### src/rtl/ttl163_timer_pkg.sv
// Shared types and constants for the TTL163-based timer controller.
package ttl163_timer_pkg;

  // Width of one cascaded counter cell.
  localparam int STAGE_W = 4;

  // Controller states.
  typedef enum logic [1:0] {
    IDLE = 2'd0,
    LOAD = 2'd1,
    RUN  = 2'd2
  } timer_state_e;

endpackage

### src/rtl/TTL74x163a.sv
// Behavioural model of one 74x163 cell: synchronous clear, synchronous load,
// count enabled by CEP&CET, ripple carry TC = CET & (Q == 15).
module TTL74x163a
  import ttl163_timer_pkg::*;
(
  input  logic               clk,
  input  logic               sr_n,
  input  logic               pe_n,
  input  logic               cep,
  input  logic               cet,
  input  logic [STAGE_W-1:0] p,
  output logic [STAGE_W-1:0] q,
  output logic               tc
);

  // Counter register: clear beats load, load beats count, otherwise hold.
  always_ff @(posedge clk) begin
    if (!sr_n) begin
      q <= {STAGE_W{1'b0}};
    end else if (!pe_n) begin
      q <= p;
    end else if (cep && cet) begin
      q <= q + {{(STAGE_W-1){1'b0}}, 1'b1};
    end else begin
      q <= q;
    end
  end

  assign tc = cet & (q == {STAGE_W{1'b1}});

endmodule

### src/rtl/ttl163_timer_ctrl.sv
// Programmable periodic / one-shot timer built from a chain of 74x163 cells.
// The chain is preset to 2^W - period and counts up; its terminal count marks
// an expiry, which either reloads the preset (periodic) or freezes the chain
// at all-ones and returns to IDLE (one-shot).
module ttl163_timer_ctrl
  import ttl163_timer_pkg::*;
#(
  parameter int STAGES = 2
) (
  input  logic                       clk,
  input  logic                       rst,
  input  logic                       start,
  input  logic                       stop,
  input  logic                       oneshot,
  input  logic                       cfg_we,
  input  logic [STAGE_W*STAGES-1:0]  cfg_period,
  output logic                       busy,
  output logic                       tick,
  output logic                       done,
  output logic [STAGE_W*STAGES-1:0]  count
);

  localparam int W = STAGE_W * STAGES;

  timer_state_e        state_r;
  timer_state_e        state_nxt_s;
  logic [W-1:0]        shadow_r;
  logic [W-1:0]        period_r;
  logic                oneshot_r;
  logic                tick_r;
  logic                done_r;
  logic                busy_r;
  logic                capture_s;
  logic                done_set_s;

  logic                cep_s;
  logic                cet_s;
  logic                pe_n_s;
  logic                sr_n_s;
  logic [W-1:0]        preset_s;
  logic [STAGES-1:0]   stage_tc_s;
  logic                chain_tc_s;

  // Two's-complement of the period: counting up from here hits all-ones after period-1 steps.
  assign preset_s   = {W{1'b0}} - period_r;
  assign chain_tc_s = &stage_tc_s;

  // Counter chain: carry ripples through CET, all other controls are shared.
  for (genvar g = 0; g < STAGES; g++) begin : g_stage
    logic cet_g_s;
    if (g == 0) begin : g_first
      assign cet_g_s = cet_s;
    end else begin : g_next
      assign cet_g_s = stage_tc_s[g-1];
    end
    TTL74x163a u_cell (
      .clk  (clk),
      .sr_n (sr_n_s),
      .pe_n (pe_n_s),
      .cep  (cep_s),
      .cet  (cet_g_s),
      .p    (preset_s[STAGE_W*g +: STAGE_W]),
      .q    (count[STAGE_W*g +: STAGE_W]),
      .tc   (stage_tc_s[g])
    );
  end

  // Chain controls, decoded directly from state, reset, stop and terminal count.
  always_comb begin
    cep_s  = 1'b0;
    cet_s  = 1'b0;
    pe_n_s = 1'b1;
    sr_n_s = 1'b1;
    if (rst) begin
      sr_n_s = 1'b0;
    end else begin
      case (state_r)
        IDLE: begin
          cet_s = 1'b0;
        end
        LOAD: begin
          cet_s = 1'b1;
          if (stop) begin
            pe_n_s = 1'b1;
          end else begin
            pe_n_s = 1'b0;
          end
        end
        RUN: begin
          cet_s = 1'b1;
          if (stop) begin
            cep_s = 1'b0;
          end else if (chain_tc_s && oneshot_r) begin
            cep_s = 1'b0;
          end else if (chain_tc_s) begin
            cep_s  = 1'b1;
            pe_n_s = 1'b0;
          end else begin
            cep_s = 1'b1;
          end
        end
        default: begin
          cet_s = 1'b0;
        end
      endcase
    end
  end

  // Next-state logic; stop wins over start, restart wins over one-shot expiry.
  always_comb begin
    state_nxt_s = state_r;
    capture_s   = 1'b0;
    done_set_s  = 1'b0;
    case (state_r)
      IDLE: begin
        if (start && !stop) begin
          state_nxt_s = LOAD;
          capture_s   = 1'b1;
        end else begin
          state_nxt_s = IDLE;
        end
      end
      LOAD: begin
        if (stop) begin
          state_nxt_s = IDLE;
        end else if (start) begin
          state_nxt_s = LOAD;
          capture_s   = 1'b1;
        end else begin
          state_nxt_s = RUN;
        end
      end
      RUN: begin
        if (stop) begin
          state_nxt_s = IDLE;
        end else if (start) begin
          state_nxt_s = LOAD;
          capture_s   = 1'b1;
        end else if (chain_tc_s && oneshot_r) begin
          state_nxt_s = IDLE;
          done_set_s  = 1'b1;
        end else begin
          state_nxt_s = RUN;
        end
      end
      default: begin
        state_nxt_s = IDLE;
      end
    endcase
  end

  // State register and registered status outputs.
  always_ff @(posedge clk or posedge rst) begin
    if (rst) begin
      state_r <= IDLE;
      tick_r  <= 1'b0;
      done_r  <= 1'b0;
      busy_r  <= 1'b0;
    end else begin
      state_r <= state_nxt_s;
      tick_r  <= (state_r == RUN) && chain_tc_s;
      busy_r  <= (state_nxt_s != IDLE);
      if (capture_s) begin
        done_r <= 1'b0;
      end else if (done_set_s) begin
        done_r <= 1'b1;
      end else begin
        done_r <= done_r;
      end
    end
  end

  // Shadow period, plus the period and mode frozen for the current run.
  always_ff @(posedge clk or posedge rst) begin
    if (rst) begin
      shadow_r  <= {W{1'b1}};
      period_r  <= {W{1'b1}};
      oneshot_r <= 1'b0;
    end else begin
      if (capture_s) begin
        period_r  <= shadow_r;
        oneshot_r <= oneshot;
      end else begin
        period_r  <= period_r;
        oneshot_r <= oneshot_r;
      end
      if (cfg_we && (cfg_period != {W{1'b0}})) begin
        shadow_r <= cfg_period;
      end else begin
        shadow_r <= shadow_r;
      end
    end
  end

  assign tick = tick_r;
  assign done = done_r;
  assign busy = busy_r;

endmodule

### config.mk
export PLATFORM = asap7
export DESIGN_NAME = ttl163_timer_ctrl
export DESIGN_NICKNAME = d
export VERILOG_FILES = /design/src/rtl/ttl163_timer_pkg.sv /design/src/rtl/TTL74x163a.sv /design/src/rtl/ttl163_timer_ctrl.sv
export SDC_FILE = /design/constraint.sdc
export NUM_CORES = 1
export LEC_CHECK = 0
export BUFFER_PORTS_ARGS = -buffer_cell BUFx2_ASAP7_75t_R
export CAP_MARGIN = 0
export CORE_ASPECT_RATIO = 0.5
export CORE_MARGIN = 1
export CORE_UTILIZATION = 60
export CORNER = WC
export CTS_CLUSTER_SIZE = 16
export DETAILED_ROUTE_END_ITERATION = 7
export PLACE_DENSITY_LB_ADDON = 0.1
export SLEW_MARGIN = 20
export SYNTH_ARGS = -nofsm -noshare
export SYNTH_HDL_FRONTEND = slang
export SYNTH_SLANG_ARGS = --single-unit
### constraint.sdc
# times in ps, capacitances in fF
create_clock -name clk -period 885 [get_ports clk]
set_clock_uncertainty 15 [all_clocks]
set_input_delay 88.5 -clock clk [delete_from_list [all_inputs] [get_ports clk]]
set_output_delay 88.5 -clock clk [all_outputs]
set_load 2 [all_outputs]
-- Word level (Yosys, flattened, before mapping)
Index checks and enable logic that the tools add are counted.
- add/subtract/negate cells: 3
- equality and inequality tests: 6
- muxes and demuxes: 33
- bitwise gates (word level): 2
- reductions and logical operators: 13
- operators by type and width (kind ; count):
    1-bit 2-to-1 mux ; 21
    4-bit 2-to-1 mux ; 4
    2-bit 2-to-1 mux ; 5
    4-bit by 1-bit adder with 4-bit output, second input constant ; 2
    4-bit equality test, second input constant ; 2
    8-bit nonzero test ; 1
    1-bit by 8-bit subtractor with 8-bit output, first input constant ; 1
    1-bit logical AND ; 6
    2-bit one-hot mux with 3 select lines ; 1
    1-bit one-hot mux with 2 select lines ; 2
    2-bit nonzero test ; 2
    1-bit bitwise AND ; 2
    2-bit by 1-bit equality test with 1-bit output, second input constant ; 1
    2-bit equality test, second input constant ; 1
    2-bit zero test ; 1
    2-bit by 1-bit != test with 1-bit output, second input constant ; 1
    2-bit != test, second input constant ; 1
    2-bit AND reduction ; 1
    2-bit OR reduction ; 1
    1-bit zero test ; 1
- register bits: 30
- bits of input ports: 14
- output and inout port bits: 11
- word-level logic and storage cells: 66

-- Depth between registers and ports, before layout
Gate-level depths: netlist of run 1.
- depth in word-level cells: 15
- mapped depth: 8
- gate-level depth less buffers: 5

-- Cells and area by module
A second synthesis of run 1 with hierarchy kept.
- cells, all modules: 199
- area, all modules: 27.308 sq um
- modules (own cells, without submodules) (module ; times used ; cells an instance ; area each (sq um) ; sequential area each (sq um)):
    ttl163_timer_ctrl ; 1 ; 127 ; 18.881 ; 8.340
    TTL74x163a ; 2 ; 36 ; 4.214 ; 1.166

-- Worst setup path after synthesis of run 1
Ideal clock, no wire load.
- kind: input to register
- start: input port rst
- end: register g_stage[1].u_cell.q[2]
- library setup time: 8.0 ps
- data arrival time: 471.7 ps
- required time: 862.0 ps
- path slack: 390.3 ps
- stages: 8
- buffers on the path: 3
- cell sequence: BUFx6f OR5x1 BUFx3 OR3x1 OA31x2 OR3x1 OA211x2 BUFx6f
- cells in the longest elaborated chain, start to end: 11
- elaborated cells on any way between the ends: 17
- those cells by class: 1 x eq/ne; 11 x mux; 2 x bitwise; 3 x reduce/logical
- RTL lines (item ; line ; text):
    from (decl) ; ttl163_timer_ctrl.sv:11 ; input logic rst,
    branches (longest 11 deep; another with 2-bit AND reduction) ; -- ;
    to (signal assigned) ; TTL74x163a.sv:21 ; q <= p;
    to (signal assigned) ; TTL74x163a.sv:23 ; q <= q + {{(STAGE_W-1){1'b0}}, 1'b1};
    to (signal assigned) ; TTL74x163a.sv:25 ; q <= q;
    to (decl) ; TTL74x163a.sv:12 ; output logic [STAGE_W-1:0] q,
Several ways; the timed one is not identified.
A chain may end at the register's enable or synchronous reset.

-- Worst setup path in the final report of run 1
- start: register g_stage[0].u_cell.q[0]
- end: register g_stage[1].u_cell.q[2]
- cells in the longest elaborated chain, start to end: 11
- elaborated cells on any way between the ends: 17
- those cells by class: 2 x eq/ne; 10 x mux; 2 x bitwise; 3 x reduce/logical
- RTL lines (item ; line ; text):
    from (decl) ; TTL74x163a.sv:12 ;
    from (signal assigned) ; TTL74x163a.sv:19 ; q <= {STAGE_W{1'b0}};
    from (signal assigned) ; TTL74x163a.sv:21 ;
    from (signal assigned) ; TTL74x163a.sv:23 ;
    4-bit equality test * ; TTL74x163a.sv:29 ; assign tc = cet & (q == {STAGE_W{1'b1}});
    1-bit bitwise AND * ; TTL74x163a.sv:29 ;
    branches (longest 9 deep; another with 2-bit AND reduction) ; -- ;
Mark *: on every way between the ends.

==> impl_metrics.ini, run 1 <==
[status]
outcome = finished clean

[critical_path]
crit_path_max_fanout = 8
cp-start-kind = register
slowest_delay_ps = 118
crit_path_end_kind = register
crit_family = simple AND/OR/NAND/NOR gates
r2r_start = g_stage[0].u_cell.q[0]
r2r_setup_slack_ps = 397
slowest_stage = DFFHQNx1
cpMostUsedCell = OR3x1
startpoint = g_stage[0].u_cell.q[0]
crit_chain = OR5x1, OR3x1, OA31x2, OR3x1, OA211x2
cp_num_buf_inv = 0
critPathKind = reg -> reg
worstPathRequired_ps = 942
arrival_ps = 546

[clock_tree]
cts_tree = built
clk_latency_ps = 78
clockBufferDepth = 2
cts-resized-gates = 0
htreeDepth = 2
cts_setup_buffers = 0
cts.sinks = 30
holdBufCountCts = 0
cts_buffers = 5
clkTransAtPathRegs_ps = 47
cts-root-buf = BUFx2

[placed_design]
gp_congestion = 0.590
pre_cts_ws_ps = 379
hpwl_um = 321
port_buffers = 24
dp.cells = 244

[logic_synthesis]
yosysTopAreaCellShare = 0.332
ys_ff_latch = 30
synth_area_leaders = DFFASRHQNx1 33%, DFFHQNx1 9.3%, OA21x2 6.9%
synth.avg_cell_area_um2 = 0.144
synth.most_common_cell = DFFASRHQNx1
synth_largest_area_cell = DFFASRHQNx1
yosys_warnings = 1
ys.flop_type = DFFASRHQNx1
synthTopCellsByCount = 22 x DFFASRHQNx1, 20 x INVx1, 17 x OA21x2, 13 x AND2x2, 12 x AOI21x1
ys_seq_area_frac = 0.425
synthDistinctLibCells = 30
syn_inst = 175
syn_area_um2 = 25.1
async_flop_share = 0.733

[timing]
slew_viol_final = 0
min_period_over_period = 0.552
max_freq_mhz = 2050
setup_violations = 0
worstMarginPinSlew_ps = 220
slew_headroom = 0.311
hold_viol = 0
setup_ws_ps = 397
finalSetupTns_ps = 0
min_period_ps = 488
rsz0062_at_grt = false

[layout]
drive_above_1_share = 0.368
finalNonFillerCells = 252
nets = 233
area_growth_pct = 13.9
antennaDiodeCount = 0

[grt]
grt_max_degree = 31
grt_pass1_wl_um = 701
first_global_vias = 1583
grt-ovfl-total = 0
grt_usage = 0.0768

[pwr]
finalPower_uw = 65.1
p_leak_nw = 301
cellPowerDensity_nw_per_um2 = 2280
peakVddDrop_uv = 875

[drt]
ant_nets = 0
drc = 0
drtIter0Drc = 54
m2Wirelength_um = 162
wirelength_um = 408
vias = 1720
vias_per_cell = 6.83
m4_length_um = 51
dr_wl_m3_um = 177
wire_per_inst_um = 1.62
drtPass1Iterations = 4

[floorplan]
initial_core_util = 0.641
ioPinCount = 25
core_um2 = 39.2
die_x_um = 11.2
die_area_um2 = 73.3
dieHeight_um = 6.58
rows = 16

[min_path]
hp-start = cfg_period[0]
hp-class = in -> reg

[job]
max-cap-violations = 0
==> cell usage in the layout (no fill, tap or decap), types with 2 or more instances in the layout <==
master	n
AND5x1	3
OR5x1	4
OR4x1	6
NOR3x1	2
INVx3	2
XNOR2x2	7
AND4x1	3
AND3x1	5
OA211x2	4
OAI21x1	4
DFFASRHQNx1	22
AND2x2	13
AO21x1	3
NOR2x1	6
OA21x2	17
AOI21x1	12
OR3x1	8
NAND2x1	10
INVx1	19
XOR2x2	3
DFFHQNx1	8
TIEHIx1	22
BUFx2	29
==> routing by layer <==
metal,vias up,global-route usage,part of all wire
M1,670,-,-
M2,915,0.176,0.40
M3,117,0.140,0.43
M4,18,0.0304,0.13
M5,0,0.0328,0.042
M6,0,0,0
M7,-,0,0
==> layout make-up <==
class,instances,area [µm²]
multi-input combinational,116,12.7
sequential,30,10.7
fill,245,10.6
timing repair buffer,24,1.75
tie,22,0.962
tap,32,0.933
inverter,20,0.889
clock buffer,6,0.539
clock inverter,2,0.146
==> sequential cells by signal (all words and copies together), names as in the netlist <==
name	flops
state_r	2
tick	1
oneshot_r	1
busy	1
g_stage.u_cell.q	8
done	1
period_r	8
shadow_r	8
==> worst paths after layout <==
path                                           to  depth (start not counted)
setup / recovery           g_stage[1].u_cell.q[2]                          5
hold / removal                        shadow_r[0]                          2
setup reg to reg           g_stage[1].u_cell.q[2]                          5
hold reg to reg                              done                          1
max in group asynchronous             shadow_r[4]                          2
min in group asynchronous                    busy                          2
==> power by group <==
group          switching [mW]  internal [mW]
registers             0.00331         0.0303
logic                 0.00573        0.00605
clock network          0.0112        0.00821
==> logic make-up after synthesis <==
family | Yosys count | synth area share
other | 1 | 0.00174
AO/OA/AOI/OAI | 45 | 0.211
flip-flops | 30 | 0.425
AND/OR/NAND/NOR | 61 | 0.232
buffers and inverters | 28 | 0.0673
XOR/XNOR | 10 | 0.0638
==> through the flow <==
step | instance area (µm²) | utilization | hold slack [ps]
finish | 28.6 | 0.730 | 22.7
global route | 28.6 | 0.730 | 15.7
CTS | 28.6 | 0.730 | 21.2
detailed placement | 27.9 | 0.712 | 69.9
global placement | 27.9 | 0.712 | 68.8
floorplan | 26.0 | - | 66.6
Power figures use the tool's default switching activity.
==> inputs of run 2 (changes only) <==
--- a/config.mk
+++ b/config.mk
@@ -9,7 +9,7 @@
 export CAP_MARGIN = 0
 export CORE_ASPECT_RATIO = 0.5
 export CORE_MARGIN = 1
-export CORE_UTILIZATION = 60
+export CORE_UTILIZATION = 58
 export CORNER = WC
 export CTS_CLUSTER_SIZE = 16
 export DETAILED_ROUTE_END_ITERATION = 7
==> constraint.sdc (replaced) <==
# times in ps, capacitances in fF
create_clock -name clk -period 450 [get_ports clk]
set_clock_uncertainty 15 [all_clocks]
set_input_delay 45 -clock clk [delete_from_list [all_inputs] [get_ports clk]]
set_output_delay 45 -clock clk [all_outputs]
set_load 2 [all_outputs]
==> run 2 against run 1 <==
Non-clock buffer count is 33 higher. Cell count increased by 13%. Global-route usage grew 0.13 points. Via count rose by 6.3%. Critical path depth unchanged. Design area grew 8.5%. Maximum frequency grew 13%. Hold slack lost 17 ps. Core utilization rose by 4.8 points. Die area grew 2.6%. Clock power is 98% higher. Sequential power grew 91%.
==> impl_metrics.ini, run 2 (synthesis results as in run 1) <==
[status]
outcome = finished clean

[floorplan]
ioPinCount = 25
initial_core_util = 0.630
die_x_um = 11.3
core_um2 = 39.9
die_area_um2 = 75.2
rows = 16
dieHeight_um = 6.65

[critical_path]
slowest_stage = DFFASRHQNx1
crit_path_max_fanout = 8
worstPathRequired_ps = 506
slowest_delay_ps = 123
cp-start-kind = register
reg2reg_depth = 5
r2r_setup_slack_ps = 19
crit_chain = BUFx2, OR3x1, OA31x2, OR3x1, OA211x2
arrival_ps = 487
r2r_start = state_r[0]
r2r-end = g_stage[1].u_cell.q[2]
critPathKind = reg -> reg
crit_path_end_kind = register
cpMostUsedCell = OR3x1

[min_path]
hp-class = in -> reg
holdPathStages = 3
worstHoldEndpoint = oneshot_r
hp-start = oneshot

[clock_tree]
holdBufCountCts = 10
cts-root-buf = BUFx2
cts.sinks = 30
cts_buffers = 5
clkTransAtPathRegs_ps = 48
cts-resized-gates = 0
htreeDepth = 2
cts_tree = built
clk_latency_ps = 77
clockBufferDepth = 2
cts_setup_buffers = 0

[layout]
most-common-layout-cells = 61 x BUFx2, 22 x DFFASRHQNx1, 22 x TIEHIx1
area_growth_pct = 23.5
nFillCells = 192
drive_above_1_share = 0.451
antennaDiodeCount = 0
final_common_cell = BUFx2
nets = 266
top_regs = g_stage.u_cell.q: 8 flops, period_r: 8 flops, shadow_r: 8 flops
fin_util = 0.778

[grt]
grt-ovfl-total = 0
grt_pass1_wl_um = 718
grt_max_degree = 21
grt_usage = 0.0780
first_global_vias = 1759

[timing]
hold_viol = 0
slew_viol_final = 0
setup_violations = 0
min_period_over_period = 0.957
worstMarginPinSlew_ps = 169
min_period_ps = 431
fin_hold_ws_ps = 5.58
rsz0062_at_grt = false
slew_headroom = 0.472
max_freq_mhz = 2320

[drt]
drtIter0Drc = 41
ant_nets = 0
drtPass1Iterations = 4
vias = 1829
wire_per_inst_um = 1.58
wirelength_um = 450
drc = 0
vias_per_cell = 6.42

[pwr]
p_leak_nw = 338
cellPowerDensity_nw_per_um2 = 4270
peakVddDrop_uv = 1710

[job]
max-cap-violations = 0

[placed_design]
hpwl_um = 333
port_buffers = 24
gp_congestion = 0.580
## run 2: changes by cell type in the layout (fill, tap and decap cells not counted), sizes merged
| cell | before | now |
|---|---|---|
| BUF | 30 | 63 |
## run 2: where the power goes
| part | internal, mW | switching, mW |
|---|---|---|
| logic | 0.0152 | 0.0144 |
| registers | 0.0597 | 0.00450 |
| clock network | 0.0162 | 0.0223 |
| total | 0.0910 | 0.0412 |
## run 2: critical path, delay by kind of cell (launching register included)
family / cells / cell delay (ps)
compound gates: 2 / 125
buf+inv: 1 / 50
flops: 1 / 123
simple gates: 2 / 109
## run 2: how the worst max path moves through the flow
| stage | startpoint | endpoint | slack [ps] | cells after the start |
|---|---|---|---|---|
| 2_1_floorplan | g_stage[0].u_cell.q[0] | g_stage[1].u_cell.q[2] | -27 | 7 |
| 3_3_place_gp | state_r[0] | g_stage[1].u_cell.q[2] | 38 | 5 |
| 3_5_place_dp | g_stage[0].u_cell.q[2] | done | 36 | 5 |
| 4_1_cts | state_r[0] | g_stage[1].u_cell.q[2] | 26 | 5 |
| 5_1_grt | state_r[0] | g_stage[1].u_cell.q[2] | 11 | 5 |
| 6_report | state_r[0] | g_stage[1].u_cell.q[2] | 19 | 5 |
## run 2: stage by stage
| stage | setup TNS [ps] | total power, mW | cells | worst slack (ps) | instance area, µm² |
|---|---|---|---|---|---|
| 2_1_floorplan | -54.8 | 0.0874 | 196 | -27.4 | 26.0 |
| 3_3_place_gp | 0 | 0.0936 | 262 | 37.7 | 29.2 |
| 3_5_place_dp | 0 | 0.0940 | 262 | 35.5 | 29.2 |
| 4_1_cts | 0 | 0.132 | 280 | 25.9 | 30.7 |
| 5_1_grt | 0 | 0.137 | 285 | 11.4 | 31.0 |
| 6_report | 0 | 0.133 | 285 | 19.3 | 31.0 |
## run 2: metal layers
layer,up-vias,part of all wire,GRT usage,wire length [µm]
M6,0,0,0,0
M5,0,0.038,0.0334,17
M2,966,0.35,0.162,159
M4,14,0.12,0.0304,52
M1,736,-,-,-
M7,-,0,0,0
M3,113,0.49,0.158,220
## run 2: cell type report
class                           instances  area (µm²)  area share
Tap cell                               32       0.933      0.0301
Clock inverter                          2       0.146     0.00470
Timing Repair Buffer                   57        4.17       0.134
Clock buffer                            6       0.539      0.0174
Multi-Input combinational cell        116        12.7       0.410
Inverter                               20       0.889      0.0287
Sequential cell                        30        10.7       0.344
Tie cell                               22       0.962      0.0310
==> inputs of run 3 (changes only) <==
==> constraint.sdc (replaced) <==
# times in ps, capacitances in fF
create_clock -name clk -period 450 [get_ports clk]
set_clock_uncertainty 15 [all_clocks]
set_input_delay 22.5 -clock clk [delete_from_list [all_inputs] [get_ports clk]]
set_output_delay 22.5 -clock clk [all_outputs]
set_load 2 [all_outputs]
==> run 3 against run 2 <==
Clock-buffer cell count rose by 1. Sequential power barely moved. Highest routed layer unchanged. Die area unchanged. Critical endpoint is now done.
==> impl_metrics.ini, run 3 (synthesis results as in run 1) <==
[layout]
drive_above_1_share = 0.465
area_growth_pct = 26.1
top_regs = g_stage.u_cell.q: 8 flops, period_r: 8 flops, shadow_r: 8 flops
antennaDiodeCount = 0
nets = 273
most-common-layout-cells = 69 x BUFx2, 22 x DFFASRHQNx1, 22 x TIEHIx1
final_common_cell = BUFx2
nFillCells = 200

[timing]
max_freq_mhz = 2350
min_period_over_period = 0.944
finalSetupTns_ps = 0
min_period_ps = 425
fin_hold_ws_ps = 7.27
hold_viol = 0
slew_headroom = 0.474
worstMarginPinSlew_ps = 168
setup_violations = 0
slew_viol_final = 0
rsz0062_at_grt = false

[critical_path]
crit_path_end_kind = register
arrival_ps = 453
critPathKind = reg -> reg
r2r_start = g_stage[0].u_cell.q[1]
startpoint = g_stage[0].u_cell.q[1]
cp-start-kind = register
crit_path_max_fanout = 4
worstPathRequired_ps = 479

[drt]
drtPass1Iterations = 6
wire_per_inst_um = 1.54
wirelength_um = 449
vias_per_cell = 6.32
ant_nets = 0
vias = 1845
drc = 0
drtIter0Drc = 66

[pwr]
p_leak_nw = 347
cellPowerDensity_nw_per_um2 = 4420
peakVddDrop_uv = 1410

[grt]
grt_pass1_wl_um = 756
first_global_vias = 1792
grt-ovfl-total = 0
grt_max_degree = 21
grt_usage = 0.0816

[floorplan]
initial_core_util = 0.630
ioPinCount = 25
core_um2 = 39.9
dieHeight_um = 6.65
die_area_um2 = 75.2
die_x_um = 11.3
rows = 16

[clock_tree]
cts_buffers = 5
htreeDepth = 2
cts.sinks = 30
clkTransAtPathRegs_ps = 47
clockBufferDepth = 2
clk_latency_ps = 76
cts-resized-gates = 0
cts-root-buf = BUFx2
cts_tree = built

[status]
outcome = finished clean

[placed_design]
port_buffers = 24
gp_congestion = 0.571
hpwl_um = 328

[job]
max-cap-violations = 0

[min_path]
hp-start = start
hp-class = in -> reg
[run 3: path summary, 6_finish.rpt]
kind                                    end  slack, ps  depth (start not counted)
worst max-delay path                   done         25                          5
worst min-delay path                   done          7                          5
worst max register to register         done         25                          5
worst min register to register  period_r[7]         71                          1
max in group asynchronous       shadow_r[6]        213                          5
min in group asynchronous              busy         12                          4
[run 3: routing by layer]
layer	wire length (µm)	part of all wire	global-route usage
M7	0	0	0
M6	0	0	0
M5	16	0.036	0.0334
M4	49	0.11	0.0304
M3	225	0.50	0.169
M2	157	0.35	0.168
[run 3: final cells by class]
type	instances	area [µm²]	share of cell area
well taps	32	0.933	0.0295
clock inverters	1	0.0875	0.00276
flip-flops and latches	30	10.7	0.337
multi-input cells	116	12.7	0.401
repair buffers	64	4.67	0.147
tie cells	22	0.962	0.0304
clock buffers	7	0.744	0.0235
inverters	20	0.889	0.0281
[run 3: critical path, stage by stage, from the launching register on]
cell and delay, ps:
DFFHQNx1 88, OR5x1 91, BUFx2 48, OR4x1 66, OR4x1 64, AOI21x1 19
[run 3: metrics by stage]
stage	cell area (µm²)	setup WS [ps]	power, mW	instances	util
floorplan	26.0	-27.4	0.0874	196	-
global placement	29.2	38.4	0.0934	262	0.733
detailed placement	29.2	34.7	0.0940	262	0.733
CTS	31.7	28.1	0.140	292	0.794
global route	31.7	18.1	0.144	292	0.794
finish	31.7	25.2	0.140	292	0.794
[run 3: repair_timing]
item                                    4_1_cts  5_1_grt
hold endpoints to repair                     15        0
setup buffers                                 0        0
hold buffers                                 22        0
endpoints found under the setup margin        0        0
[run 3: report_power, final]
| part | internal [mW] | switching [mW] | total, mW |
|---|---|---|---|
| combinational | 0.0158 | 0.0146 | 0.0306 |
| clock | 0.0229 | 0.0221 | 0.0450 |
| sequential | 0.0597 | 0.00450 | 0.0642 |
| total | 0.0983 | 0.0413 | 0.140 |
